$ cat config.mk
export PLATFORM = ihp-sg13g2
export DESIGN_NAME = sprite_compositor_flat
export DESIGN_NICKNAME = d
export VERILOG_FILES = /design/src/rtl/sprite_compositor_if.sv /design/src/rtl/sprite_compositor.sv /design/src/flat_wrapper.sv
export SDC_FILE = /design/constraint.sdc
export NUM_CORES = 1
export LEC_CHECK = 0
export BUFFER_PORTS_ARGS = -buffer_cell sg13g2_buf_2
export CAP_MARGIN = 15
export CORE_MARGIN = 20
export CORE_UTILIZATION = 30
export DETAILED_ROUTE_END_ITERATION = 7
export HOLD_SLACK_MARGIN = 0.12
export SYNTH_ARGS = -nofsm -noshare
export SYNTH_HDL_FRONTEND = slang
export SYNTH_SLANG_ARGS = --single-unit
export TNS_END_PERCENT = 20
$ cat constraint.sdc
create_clock -name vga_clk -period 4.3 [get_ports vga_clk]
set_input_delay 0.43 -clock vga_clk [delete_from_list [all_inputs] [get_ports vga_clk]]
set_output_delay 0.43 -clock vga_clk [all_outputs]
set_load 0.01 [all_outputs]
$ cat src/rtl/sprite_compositor_if.sv
// Sprite-sheet ROM and palette lookup bus between the compositor (master) and its memories (slave).
// One ROM address/data lane per sprite channel; the palette is a combinational lookup of pal_idx.
interface sprite_compositor_if #(
  parameter int unsigned NUM_SPR = 2,
  parameter int unsigned ADDR_W  = 15,
  parameter int unsigned IDX_W   = 5
);
  logic [NUM_SPR*ADDR_W-1:0] rom_addr;
  logic [NUM_SPR*IDX_W-1:0]  rom_q;
  logic [IDX_W-1:0]          pal_idx;
  logic [11:0]               pal_rgb;

  modport master (output rom_addr, output pal_idx, input rom_q, input pal_rgb);
  modport slave  (input rom_addr, input pal_idx, output rom_q, output pal_rgb);
endinterface

$ cat src/rtl/sprite_compositor.sv
// Three-stage sprite compositor: box test and sheet addressing, priority/transparency resolve,
// palette colour out. Also accumulates per-sprite collisions over a frame.
module sprite_compositor #(
  parameter int unsigned NUM_SPR    = 2,
  parameter int unsigned SPR_W      = 20,
  parameter int unsigned SPR_H      = 20,
  parameter int unsigned ROM_W      = 160,
  parameter int unsigned ADDR_W     = 15,
  parameter int unsigned IDX_W      = 5,
  parameter int unsigned TRANSP_IDX = 0,
  parameter logic [11:0] BG_RGB     = 12'h000
) (
  input  logic                      vga_clk,
  input  logic                      reset_n,
  input  logic [9:0]                DrawX,
  input  logic [9:0]                DrawY,
  input  logic                      blank,
  input  logic [NUM_SPR*10-1:0]     spr_x,
  input  logic [NUM_SPR*10-1:0]     spr_y,
  input  logic [NUM_SPR*ADDR_W-1:0] spr_base,
  input  logic [NUM_SPR-1:0]        spr_en,
  input  logic [NUM_SPR-1:0]        spr_flip,
  sprite_compositor_if.master       mem,
  output logic [3:0]                red,
  output logic [3:0]                green,
  output logic [3:0]                blue,
  output logic [NUM_SPR-1:0]        collide,
  output logic                      frame_tick
);

  localparam int unsigned OFS_W = 11;
  localparam int unsigned CNT_W = 4;

  // ---------------- stage 0: box test and sheet address ----------------
  logic [OFS_W-1:0]          u_c  [NUM_SPR];
  logic [OFS_W-1:0]          v_c  [NUM_SPR];
  logic [OFS_W-1:0]          uf_c [NUM_SPR];
  logic [NUM_SPR-1:0]        hit_c;
  logic [NUM_SPR*ADDR_W-1:0] addr_c;

  // Offsets are 11-bit so a sprite past the right/bottom edge never wraps back to 0.
  always_comb begin
    u_c    = '{default: '0};
    v_c    = '{default: '0};
    uf_c   = '{default: '0};
    hit_c  = '0;
    addr_c = '0;
    for (int k = 0; k < NUM_SPR; k++) begin
      u_c[k]  = {1'b0, DrawX} - {1'b0, spr_x[10*k +: 10]};
      v_c[k]  = {1'b0, DrawY} - {1'b0, spr_y[10*k +: 10]};
      uf_c[k] = spr_flip[k] ? (OFS_W'(SPR_W - 1) - u_c[k]) : u_c[k];
      hit_c[k] = spr_en[k]
               & (DrawX >= spr_x[10*k +: 10]) & (u_c[k] < OFS_W'(SPR_W))
               & (DrawY >= spr_y[10*k +: 10]) & (v_c[k] < OFS_W'(SPR_H));
      addr_c[ADDR_W*k +: ADDR_W] = hit_c[k]
        ? ADDR_W'(32'(v_c[k]) * ROM_W + 32'(uf_c[k]) + 32'(spr_base[ADDR_W*k +: ADDR_W]))
        : spr_base[ADDR_W*k +: ADDR_W];
    end
  end

  logic [NUM_SPR-1:0] hit_s0;
  logic [9:0]         x_s0;
  logic [9:0]         y_s0;
  logic               blank_s0;

  always_ff @(posedge vga_clk or negedge reset_n) begin
    if (!reset_n) begin
      mem.rom_addr <= '0;
      hit_s0       <= '0;
      x_s0         <= '0;
      y_s0         <= '0;
      blank_s0     <= 1'b0;
    end else begin
      mem.rom_addr <= addr_c;
      hit_s0       <= hit_c;
      x_s0         <= DrawX;
      y_s0         <= DrawY;
      blank_s0     <= blank;
    end
  end

  // ---------------- stage 1: transparency, priority, collision ----------------
  logic [NUM_SPR-1:0] opaque_c;
  logic [IDX_W-1:0]   win_idx_c;
  logic               any_c;
  logic [CNT_W-1:0]   cnt_c;
  logic [NUM_SPR-1:0] contrib_c;
  logic               frame_c;

  // Channel 0 has the highest priority: the first opaque channel found wins.
  always_comb begin
    opaque_c  = '0;
    win_idx_c = '0;
    any_c     = 1'b0;
    cnt_c     = '0;
    for (int k = 0; k < NUM_SPR; k++) begin
      opaque_c[k] = hit_s0[k] & (mem.rom_q[IDX_W*k +: IDX_W] != IDX_W'(TRANSP_IDX));
      cnt_c       = cnt_c + CNT_W'(opaque_c[k]);
      if (opaque_c[k] && !any_c) begin
        win_idx_c = mem.rom_q[IDX_W*k +: IDX_W];
        any_c     = 1'b1;
      end
    end
    contrib_c = (blank_s0 && (cnt_c >= CNT_W'(2))) ? opaque_c : '0;
    frame_c   = (x_s0 == 10'd0) && (y_s0 == 10'd0);
  end

  logic               blank_s1;
  logic               any_s1;
  logic [NUM_SPR-1:0] coll_w;

  always_ff @(posedge vga_clk or negedge reset_n) begin
    if (!reset_n) begin
      mem.pal_idx <= '0;
      blank_s1    <= 1'b0;
      any_s1      <= 1'b0;
    end else begin
      mem.pal_idx <= win_idx_c;
      blank_s1    <= blank_s0;
      any_s1      <= any_c;
    end
  end

  // Pixel (0,0) closes the previous frame's collision set and seeds the new one.
  always_ff @(posedge vga_clk or negedge reset_n) begin
    if (!reset_n) begin
      collide    <= '0;
      coll_w     <= '0;
      frame_tick <= 1'b0;
    end else if (frame_c) begin
      collide    <= coll_w;
      coll_w     <= contrib_c;
      frame_tick <= 1'b1;
    end else begin
      coll_w     <= coll_w | contrib_c;
      frame_tick <= 1'b0;
    end
  end

  // ---------------- stage 2: colour out ----------------
  always_ff @(posedge vga_clk or negedge reset_n) begin
    if (!reset_n) begin
      {red, green, blue} <= 12'h000;
    end else if (!blank_s1) begin
      {red, green, blue} <= 12'h000;
    end else begin
      {red, green, blue} <= any_s1 ? mem.pal_rgb : BG_RGB;
    end
  end

endmodule

$ cat src/flat_wrapper.sv
// flat-port wrapper written by rule: the top's interface ports become plain ports
module sprite_compositor_flat 
#(
  parameter int unsigned NUM_SPR    = 2,
  parameter int unsigned SPR_W      = 20,
  parameter int unsigned SPR_H      = 20,
  parameter int unsigned ROM_W      = 160,
  parameter int unsigned ADDR_W     = 15,
  parameter int unsigned IDX_W      = 5,
  parameter int unsigned TRANSP_IDX = 0,
  parameter logic [11:0] BG_RGB     = 12'h000
)
  (vga_clk, reset_n, DrawX, DrawY, blank, spr_x, spr_y, spr_base, spr_en, spr_flip, red, green, blue, collide, frame_tick, mem_rom_addr, mem_pal_idx, mem_rom_q, mem_pal_rgb);
  sprite_compositor_if #(.NUM_SPR(NUM_SPR), .ADDR_W(ADDR_W), .IDX_W(IDX_W)) mem_i ();
  input  logic vga_clk;
  input  logic reset_n;
  input  logic [9:0] DrawX;
  input  logic [9:0] DrawY;
  input  logic blank;
  input  logic [NUM_SPR*10-1:0] spr_x;
  input  logic [NUM_SPR*10-1:0] spr_y;
  input  logic [NUM_SPR*ADDR_W-1:0] spr_base;
  input  logic [NUM_SPR-1:0] spr_en;
  input  logic [NUM_SPR-1:0] spr_flip;
  output logic [3:0] red;
  output logic [3:0] green;
  output logic [3:0] blue;
  output logic [NUM_SPR-1:0] collide;
  output logic frame_tick;
  output wire logic [$bits(mem_i.rom_addr)-1:0] mem_rom_addr;
  output wire logic [$bits(mem_i.pal_idx)-1:0] mem_pal_idx;
  input wire logic [$bits(mem_i.rom_q)-1:0] mem_rom_q;
  input wire logic [$bits(mem_i.pal_rgb)-1:0] mem_pal_rgb;
  assign mem_rom_addr = mem_i.rom_addr;
  assign mem_pal_idx = mem_i.pal_idx;
  assign mem_i.rom_q = mem_rom_q;
  assign mem_i.pal_rgb = mem_pal_rgb;
  sprite_compositor #(.NUM_SPR(NUM_SPR), .SPR_W(SPR_W), .SPR_H(SPR_H), .ROM_W(ROM_W), .ADDR_W(ADDR_W), .IDX_W(IDX_W), .TRANSP_IDX(TRANSP_IDX), .BG_RGB(BG_RGB)) u_core (.vga_clk(vga_clk), .reset_n(reset_n), .DrawX(DrawX), .DrawY(DrawY), .blank(blank), .spr_x(spr_x), .spr_y(spr_y), .spr_base(spr_base), .spr_en(spr_en), .spr_flip(spr_flip), .mem(mem_i), .red(red), .green(green), .blue(blue), .collide(collide), .frame_tick(frame_tick));
endmodule
==> results.md, run 1 <==
* Status: complete, but fails checks
* Failing checks: fanout limit
* Crit path DAT at 3920 ps
* Metal4 wire length at ~700 um
* Final Core Density at 34.3%
* Drt via density at 6.26
* Drt pass-1 iters at 5
* # IOs at 169
* Final hold slack at between 200 and 250 ps
* Max-fanout violation count at 1
* TNS Setup at 0 ps
* MaxCap Viol Count at 0
* Clock Skew at around 11 ps
* Compound-Gate Fraction of Synth Area at 18.9%
* FP Rows at 59
* Ys flop type: dfrbpq_1
* Die X-Extent at 268 um
* CP Launch Type: input port
* Full die area at 72000 um2
* RSZ-0062 raised after global routing: false
* Clock sinks at 77
* CP peak stage delay at 270 ps
* Flops & latches, synth at 77
* Fin nets at ~1500
* Mapped Nets at 1349
* RD Place Congestion at 0.560
* Share of layout cells above drive strength 1 at roughly 16%
* Fin. Hold Viols at 0
* Worst Path Required at between 4000 and 5000 ps
* Metal3 WL at 17.8 mm
* Post-synthesis simple-gate area fraction at 31.7%
* Die height at roughly 270 um
* XOR/XNOR Fraction of Synth Area at 16.1%
* Setup violators final at 0
* Max frequency at 268 MHz
* Grt ovf at 0
* Max FO, Critical Path at 8
* Vias in the first global route at 8677
* Antenna diodes at 0
* Max Slew Vio Count at 0
* Iteration-0 DRC Markers at about 440
* PD cells at 184 nW/um2
* Post-synth top cells: xnor2_1 (140), nand2_1 (118), nor2_1 (114), o21ai_1 (107), dfrbpq_1 (77)
* First-pass GRT wire length at 55.9 mm
* Wire length per cell at around 27 um
* Mapped Cells at 1230
* Root buf cell: buf_8
* Worst path bufs/invs at 4
* Clk pin slew, worst setup/hold paths at 30 ps
* Synth top area share at 24.1%
* Largest net degree at the start of global routing at 17
* DRC at 0
* CP delay by family, top: simple AND/OR/NAND/NOR gates
* Postcts setup bufs at 0
* Post-CTS sizing at 0
* Post-Syn Area per Cell at 12.7 um2
* DP Wirelength at 30.8 mm
* Netlist cell types at 40
* CP max stage cell: nor4_2
* H-tree Lvls at 4
* Worst-Skew Late Latency at 300 ps
* Detail Route Antenna Nets at 0
* Initial antenna violation count at 0
* CP cell instances: buf_2 -> buf_1 -> nand2b_1 -> buf_1 -> nand3_1 -> nand4_1 -> nand3_1 -> xnor2_1 -> a21oi_2 -> xor2_1 -> xnor2_1 -> a21o_1 -> a221oi_1 -> or4_1 -> a21o_2 -> a221oi_1 -> nor4_2 -> buf_1 -> o21ai_1 -> and2_1 -> a221oi_1 -> xor2_1 -> mux2_1
* WL final at 36.8 mm
* WL Metal2 at 18.3 mm
* Synth warn at 1
* Kind of critical path: input port to register
* Leak at 2.16 uW
* Port Buf Inserts at 168
* CTS Buf Count at 17
* Post-Syn Area at 15600 um2
* Via count at slightly below 9000
* Post-synthesis mux area share at 1.74%
* Core area at approximately 51000 um2
* CTS tree: done
* Period utilization at 86.9%
* Syn-to-layout area delta at 11.5%
* Peak VDD IR at a little under 3 mV
* HP Class: register to register
* Initial Util at a little under a third
* Largest family of logic cells by synthesized area: simple AND/OR/NAND/NOR gates
* CP Capture Type: register
* Worst slew margin at just under 80%
* Most common cell in the netlist: xnor2_1
* Seq/Total Area, Yosys at 24.1%
* Maximum root-to-sink buffer count at 2
* Min Clock Period, post-route at about 3700 ps
* Tap Count at 0
* Cell taking the most area after synthesis: dfrbpq_1
* All-layer global routing usage at 6.53%
* Worst-Margin Slew at approximately 550 ps
* Hold Buf Count CTS at 0
* Top post-synthesis cells by area: dfrbpq_1 (24%), xnor2_1 (13%), o21ai_1 (6.2%)
## through the flow
step	area [um2]	std cells	total power (uW)	setup WS [ps]
final	17400	1386	3210	562
after global routing	17400	1386	3410	185
after CTS	17400	1386	3220	580
after detailed placement	16700	1366	2380	243
after global placement	16700	1366	2350	405
after floorplan	15600	1230	2160	1030
## path summary, 6_finish.rpt
kind                                 start                       to  slack (ps)  cells past startpoint
min in group asynchronous          reset_n  u_core.mem.rom_addr[14]         360                      1
hold reg to reg            u_core.blank_s0          u_core.blank_s1         210                      0
hold / removal             u_core.blank_s0          u_core.blank_s1         210                      0
max in group asynchronous          reset_n  u_core.mem.rom_addr[16]        2910                      5
setup / recovery                  DrawX[0]  u_core.mem.rom_addr[28]         560                     23
setup reg to reg            u_core.x_s0[3]        u_core.collide[0]        3310                      4
## layout make-up
cell class / instances / area, um2
Fill cell: 3413 / 33400
Multi-Input combinational cell: 1012 / 10700
Sequential cell: 77 / 3770
Timing Repair Buffer: 211 / 1840
Clock buffer: 17 / 749
Inverter: 66 / 361
Clock inverter: 3 / 16.3
## worst reg2reg max path: stages (launching register included)
cell and delay [ps]:
dfrbpq_1 170, nor4_1 160, nand2_1 120, nor2_1 220
mux2_1 210
## routing by layer
| layer | track usage (%) | vias to the layer above | share of wire (%) |
|---|---|---|---|
| Metal1 | - | 4605 | - |
| Metal5 | 0 | - | 0.071 |
| Metal3 | 11.5 | 156 | 48 |
| Metal4 | 0 | 4 | 1.9 |
| Metal2 | 14.9 | 3917 | 50 |
## kinds of logic after synthesis
family,Yosys count
AND/OR/NAND/NOR,543
AO/OA/AOI/OAI,281
XOR/XNOR,173
buffers and inverters,141
flip-flops,77
multiplexers,15
## placed cells by master (no fill, tap or decap), drive strengths merged
cell type / instances
nand2b: 32
or2: 11
nand3b: 10
inv: 69
nor3: 38
a21oi: 88
a22oi: 28
nand3: 53
nor4: 28
a21o: 24
xor2: 33
nand2: 120
nor2: 116
o21ai: 107
buf: 228
mux2: 15
and4: 10
nand4: 19
and3: 14
or3: 9
dfrbpq: 77
xnor2: 140
or4: 12
and2: 43
nor2b: 28
a221oi: 34
## flip-flops by register name, summed over array words and instances, names as in the netlist
| register | cells |
|---|---|
| u_core.mem.rom_addr | 30 |
| u_core.x_s0 | 10 |
| u_core.y_s0 | 10 |
| u_core.mem.pal_idx | 5 |
| u_core.blue | 4 |
| u_core.green | 4 |
| u_core.red | 4 |
| u_core.coll_w | 2 |
| u_core.collide | 2 |
| u_core.hit_s0 | 2 |
| u_core.any_s1 | 1 |
| u_core.blank_s0 | 1 |
| u_core.blank_s1 | 1 |
| u_core.frame_tick | 1 |
## power by group
group | total [uW] | internal (uW) | switching (uW)
Combinational | 1400 | 585 | 818
Sequential | 978 | 973 | 4.25
Clock | 824 | 558 | 264
Total | 3210 | 2120 | 1090
Power figures use the tool's default switching activity.
==> inputs of run 2 (changes only) <==
--- a/config.mk
+++ b/config.mk
@@ -8,9 +8,10 @@
 export BUFFER_PORTS_ARGS = -buffer_cell sg13g2_buf_2
 export CAP_MARGIN = 15
 export CORE_MARGIN = 20
-export CORE_UTILIZATION = 30
+export CORE_UTILIZATION = 55
 export DETAILED_ROUTE_END_ITERATION = 7
 export HOLD_SLACK_MARGIN = 0.12
+export PLACE_DENSITY = 0.78
 export SYNTH_ARGS = -nofsm -noshare
 export SYNTH_HDL_FRONTEND = slang
 export SYNTH_SLANG_ARGS = --single-unit
==> run 2 against run 1 <==
- the flow still finishes with violations (fanout limit)
- via count down 0.43%
- hold slack gained 4.7 ps
- first-iteration DRC count decreased by 13%
- cell area hardly changed
- final cell count about the same
- register-to-register slack got worse by 50 ps
- setup slack improved by 86 ps
- routed wire length is 11% lower
- sequential share of layout area about the same
- largest cell class unchanged
==> results.md, run 2 (synthesis gave the netlist of run 1 again) <==
* DRC at 0 (unchanged)
* Worst-Margin Slew at 464 ps (-85.9 ps)
* Worst reg2reg path endpoint: u_core.collide[0]
* Kind of critical path: input port to register
* Reg2reg setup slack at 3260 ps (-50 ps)
* Detail Route Antenna Nets at 0 (unchanged)
* FF+latch area at 3770 um2 (unchanged)
* Final Core Density at 63.8% (+30 points)
* Drt pass-1 iters at 4 (-1)
* Max Slew Vio Count at 0 (unchanged)
* Full die area at 43500 um2 (-40%)
* Failing checks: fanout limit
* Crit path DAT at 3820 ps (-100 ps)
* Max-fanout violation count at 1 (unchanged)
* Status: complete, but fails checks
* # IOs at 169 (unchanged)
* Die X-Extent at 209 um (-22%)
* Iteration-0 DRC Markers at 384 (-13%)
* Setup violators final at 0 (unchanged)
* Fin. Hold Viols at 0 (unchanged)
* Clock sinks at 77 (unchanged)
* CTS tree: done
* PD cells at 182 nW/um2 (-0.79%)
* Hold EP: u_core.blank_s1
* Worst-Skew Late Latency at 300 ps (about the same)
* Metal4 wire length at 1.29 mm (+85%)
* CP Launch Type: input port
* CP Capture Type: register
* First-pass GRT wire length at 51.2 mm (-8.3%)
* Maximum root-to-sink buffer count at 2 (unchanged)
* Core area at 27300 um2 (-46%)
* Hold Buf Count CTS at 0 (unchanged)
* Tap Count at 0 (unchanged)
* Worst Path Required at 4460 ps (-20 ps)
* Min Clock Period, post-route at 3650 ps (-86.4 ps)
* H-tree Lvls at 4 (unchanged)
* DP Wirelength at 27.1 mm (-12%)
* Metal3 WL at 15.4 mm (-13%)
* Worst R2R Start: u_core.y_s0[6]
* Share of layout cells above drive strength 1 at 16.0% (-0.16 points)
* All-layer global routing usage at 9.98% (+3.5 points)
* Max FO, Critical Path at 8 (unchanged)
* Worst slew margin at 81.5% (+3.4 points)
* Period utilization at 84.9% (-2.0 points)
* Area of the multi-input gates at 10700 um2 (unchanged)
* Drt via density at 6.23 (-0.50%)
* Top Registers: u_core.mem.rom_addr (30), u_core.x_s0 (10), u_core.y_s0 (10)
* Max frequency at 274 MHz (+2.4%)
* Postcts setup bufs at 0 (unchanged)
* Hold depth at 0 (unchanged)
* Wire length per cell at 23.7 um (-11%)
* Most common cell after layout, fill and taps aside: buf_2
* Fin nets at 1505 (+0.066%)
* CTS Buf Count at 17 (unchanged)
* Root buf cell: buf_8
* Leak at 0.713 uW (-67%)
* FP Rows at 43 (-27%)
* Max reg flops at 30 (unchanged)
* MaxCap Viol Count at 0 (unchanged)
* Initial Util at 57.2% (+26 points)
* Most frequent cells in the layout: buf_2 (168), xnor2_1 (140), nand2_1 (118)
* RSZ-0062 raised after global routing: false
* WL Metal2 at 16.2 mm (-12%)
* Post-CTS sizing at 0 (unchanged)
* Antenna diodes at 0 (unchanged)
* Port Buf Inserts at 168 (unchanged)
* Grt ovf at 0 (unchanged)
* Worst reg2reg path depth at 4 (unchanged)
* WL final at 32.9 mm (-11%)
* Vias in the first global route at 8426 (-2.9%)
* Biggest register: u_core.mem.rom_addr
* Largest net degree at the start of global routing at 17 (unchanged)
* TNS Setup at 0 ps (unchanged)
* Clk pin slew, worst setup/hold paths at 30 ps (about the same)
* Clock Skew at 9.21 ps (-1.54 ps)
* Die height at 209 um (-22%)
* Initial antenna violation count at 0 (unchanged)
* Via count at 8645 (-0.43%)
* Hold Crit Start: u_core.blank_s0
* HP Class: register to register
* Filler cells at 1491 (-56%)
* RD Place Congestion at 0.537 (-4.2%)
* Syn-to-layout area delta at 11.6% (about the same)
* Peak VDD IR at 3.12 mV (+4.7%)
==> run 2: worst max-delay path by stage <==
stage | start | end | slack (ps) | depth (start not counted)
5_1_grt | DrawX[0] | u_core.mem.rom_addr[13] | 320 | 22
6_report | DrawX[0] | u_core.mem.rom_addr[14] | 650 | 21
3_5_place_dp | DrawX[0] | u_core.mem.rom_addr[14] | 400 | 21
2_1_floorplan | DrawX[0] | u_core.mem.rom_addr[28] | 1030 | 24
4_1_cts | DrawX[0] | u_core.mem.rom_addr[14] | 690 | 21
3_3_place_gp | DrawX[0] | u_core.mem.rom_addr[14] | 490 | 21
==> run 2: layout make-up <==
class,count,share of cell area [%]
clock buffer,17,4.30
clock inverter,3,0.0937
inverter,66,2.07
multi-input combinational,1012,61.3
sequential,77,21.6
timing repair buffer,212,10.6
==> run 2: routing by layer <==
metal | vias to the layer above | track usage, % | part of all wire, %
Metal3 | 213 | 16.8 | 47
Metal5 | - | 0 | 0.027
Metal1 | 4607 | - | -
Metal2 | 3823 | 23.8 | 49
Metal4 | 2 | 0.0825 | 3.9
==> run 2: critical path, cell delays in order <==
cell	delay (ps)
buf_2	80
buf_1	160
nand2b_2	150
a21o_1	190
a21oi_2	90
a21o_2	160
a22oi_1	250
or2_1	230
nor3_1	80
or4_1	210
nor3_1	190
a21o_1	170
nand2_1	90
o21ai_1	50
a22oi_1	260
o21ai_1	380
nor4_1	160
nor4_2	180
a21o_1	150
nand3_1	80
a221oi_1	80
==> run 2: per-stage QoR <==
stage | worst slack [ps] | power, uW | instances | hold WS, ps | instance area (um2)
2_1_floorplan | 1030 | 2160 | 1230 | 193 | 15600
3_3_place_gp | 492 | 2340 | 1367 | 196 | 16700
3_5_place_dp | 399 | 2360 | 1367 | 206 | 16700
4_1_cts | 687 | 3190 | 1387 | 184 | 17400
5_1_grt | 324 | 3370 | 1387 | 181 | 17400
6_report | 649 | 3180 | 1387 | 210 | 17400
==> run 2: where the power goes <==
part / switching [uW] / total [uW] / internal (uW)
registers: 3.86 / 978 / 974
clock network: 245 / 803 / 558
logic: 815 / 1400 / 585
==> inputs of run 3 (changes only) <==
--- a/config.mk
+++ b/config.mk
@@ -8,10 +8,10 @@
 export BUFFER_PORTS_ARGS = -buffer_cell sg13g2_buf_2
 export CAP_MARGIN = 15
 export CORE_MARGIN = 20
-export CORE_UTILIZATION = 55
+export CORE_UTILIZATION = 54
 export DETAILED_ROUTE_END_ITERATION = 7
 export HOLD_SLACK_MARGIN = 0.12
-export PLACE_DENSITY = 0.78
+export PLACE_DENSITY = 0.8
 export SYNTH_ARGS = -nofsm -noshare
 export SYNTH_HDL_FRONTEND = slang
 export SYNTH_SLANG_ARGS = --single-unit
==> constraint.sdc (replaced) <==
create_clock -name vga_clk -period 3.1 [get_ports vga_clk]
set_input_delay 0.31 -clock vga_clk [delete_from_list [all_inputs] [get_ports vga_clk]]
set_output_delay 0.31 -clock vga_clk [all_outputs]
set_load 0.01 [all_outputs]
==> run 3 against run 2 <==
- the flow still finishes with violations (fanout limit)
- flip-flop and latch count did not move
- largest power group unchanged
- critical path depth rose by 4
- clock-buffer cell count did not move
- first-iteration DRC count rose by 61%
- sequential share of layout area fell by 2.7 points
- highest routed layer unchanged
- final cell count rose by 20%
- sequential power rose by 39%
- die area rose by 1.5%
- hold slack got worse by 77 ps
- cell area rose by 14%
- critical endpoint unchanged
==> results.md, run 3 (synthesis gave the netlist of run 1 again) <==
* Biggest register: u_core.mem.rom_addr
* MaxCap Viol Count at 0 (unchanged)
* Crit path DAT at 3210 ps (-610 ps)
* Worst slew margin at 86.3% (+4.8 points)
* Failing checks: fanout limit
* RSZ-0062 raised after global routing: true
* Setup violators final at 0 (unchanged)
* FP Rows at 44 (+2.3%)
* Status: complete, but fails checks
* # IOs at 169 (unchanged)
* Initial Util at 55.3% (-1.9 points)
* Largest net degree at the start of global routing at 17 (unchanged)
* Root buf cell: buf_8
* Worst Path Required at 3260 ps (-1200 ps)
* Period utilization at 98.5%
* Wire length per cell at 23.1 um (-2.5%)
* Kind of critical path: input port to register
* Final Core Density at 70.5% (+6.7 points)
* Full die area at 44100 um2 (+1.5%)
* Detail Route Antenna Nets at 0 (unchanged)
* CTS Buf Count at 17 (unchanged)
* Die X-Extent at 210 um (+0.74%)
* Port Buf Inserts at 168 (unchanged)
* Drt pass-1 iters at 5 (+1)
* Die height at 210 um (+0.74%)
* Top Registers: u_core.mem.rom_addr (30), u_core.x_s0 (10), u_core.y_s0 (10)
* Worst-Skew Late Latency at 300 ps (about the same)
* Worst reg2reg path depth at 4 (unchanged)
* Iteration-0 DRC Markers at 620 (+61%)
* Share of layout cells above drive strength 1 at 17.6% (+1.6 points)
* DRC at 0 (unchanged)
* PD cells at 242 nW/um2 (+33%)
* Max frequency at 328 MHz
* Max FO, Critical Path at 6 (-2)
* H-tree Lvls at 4 (unchanged)
* Syn-to-layout area delta at 27.6%
* Clock sinks at 77 (unchanged)
* Max Slew Vio Count at 0 (unchanged)
* Clk pin slew, worst setup/hold paths at 30 ps (about the same)
* Via count at 10018 (+16%)
* CP Launch Type: input port
* Fin. Hold Viols at 0 (unchanged)
* Peak VDD IR at 4.74 mV (+52%)
* Antenna diodes at 0 (unchanged)
* CP Capture Type: register
* GR peak layer: Metal2
* Initial antenna violation count at 0 (unchanged)
* Metal4 wire length at 1.89 mm (+46%)
* Cell Count, Final, Fillers Out at 1660 (+20%)
* Leak at 0.651 uW (-8.6%)
* WL Metal2 at 19.9 mm (+23%)
* Max reg flops at 30 (unchanged)
* Worst-Margin Slew at 344 ps (-121 ps)
* Core area at 28300 um2 (+3.5%)
* Vias in the first global route at 9557 (+13%)
* Hold depth at 1 (+1)
* Drt via density at 6.03 (-3.2%)
* GR Metal2 Demand/Resource at 28.3% (+4.5 points)
* HP Class: input port to register
* Inst Count DP at 1600 (+17%)
* Most frequent cells in the layout: buf_1 (263), buf_2 (198), xnor2_1 (140)
* Pwr Total at 4820 uW (+52%)
* First-pass GRT wire length at 59.3 mm (+16%)
* Grt ovf at 0 (unchanged)
* CTS tree: done
* Maximum root-to-sink buffer count at 2 (unchanged)
* RD Place Congestion at 0.569 (+6.1%)
* WL final at 38.4 mm (+17%)
* All-layer global routing usage at 11.2% (+1.2 points)
* Metal3 GRT Util at 17.3% (+0.55 points)
* Fin nets at 1778 (+18%)
* Max-fanout violation count at 1 (unchanged)
* Tap Count at 0 (unchanged)
* GR Layer Usage Metal4 at 0.309% (+0.23 points)
* Most common cell after layout, fill and taps aside: buf_1
* Min Clock Period, post-route at 3050 ps
* Metal3 WL at 16.6 mm (+7.6%)
* DP Wirelength at 30.0 mm (+11%)
* Clock Skew at 12.5 ps (+3.27 ps)
==> run 3: report_power, final <==
group	switching, uW	internal, uW
Sequential	5.51	1350
Combinational	1280	1060
Clock	352	775
Total	1640	3190
==> run 3: cell type report <==
class | count | area (um2)
multi-input cells | 1012 | 10800
clock buffers | 17 | 749
flip-flops and latches | 77 | 3770
inverters | 66 | 372
clock inverters | 3 | 16.3
repair buffers | 485 | 4180
fillers | 1409 | 8330
==> run 3: final timing paths <==
path                                  from                 endpoint  slack, ps
setup / recovery                  DrawX[0]  u_core.mem.rom_addr[14]         50
hold / removal                    DrawX[8]           u_core.x_s0[8]        130
setup reg to reg            u_core.x_s0[4]        u_core.collide[0]       2060
hold reg to reg            u_core.blank_s0          u_core.blank_s1        220
max in group asynchronous          reset_n        u_core.collide[0]       2020
min in group asynchronous          reset_n  u_core.mem.rom_addr[15]        270
==> run 3: per-layer routing <==
metal   part of all wire, %  vias to the layer above
Metal1                    -                     5169
Metal2                   52                     4495
Metal3                   43                      350
Metal4                  4.9                        4
Metal5                0.057                        -
==> run 3: through the flow <==
stage | hold slack (ps) | cell area (um2) | setup slack (ps) | setup TNS [ps]
final | 133 | 19900 | 47.1 | 0
after detailed placement | 203 | 18500 | -353 | -1630
after CTS | 122 | 19500 | 19.9 | 0
after global placement | 194 | 18500 | -156 | -617
after global routing | 124 | 19900 | -131 | -535
after floorplan | 193 | 15600 | 0.406 | 0
==> run 3: timing repair <==
| action | CTS | global route |
|---|---|---|
| setup buffers | 0 | 29 |
| endpoints found under the hold margin | 12 | 0 |
| endpoints found under the setup margin | 1 | 8 |
| resized for setup | 1 | 41 |
| hold buffers | 12 | 0 |
| pin swaps | 2 | 62 |
| gates cloned | 0 | 0 |
==> run 3: critical path, stage by stage <==
cell	delay [ps]
buf_16	60
buf_1	70
nand2b_2	120
a21oi_2	150
buf_2	130
mux2_1	200
nor2_2	70
xnor2_1	130
and3_1	160
o21ai_1	110
nand3_1	110
nand2_1	90
a22oi_1	120
a21oi_2	70
o21ai_1	110
a22oi_1	90
buf_2	120
buf_2	90
nor3_2	190
buf_1	140
nor4_2	60
nor4_2	160
a21o_1	160
nand3_1	80
a221oi_1	100
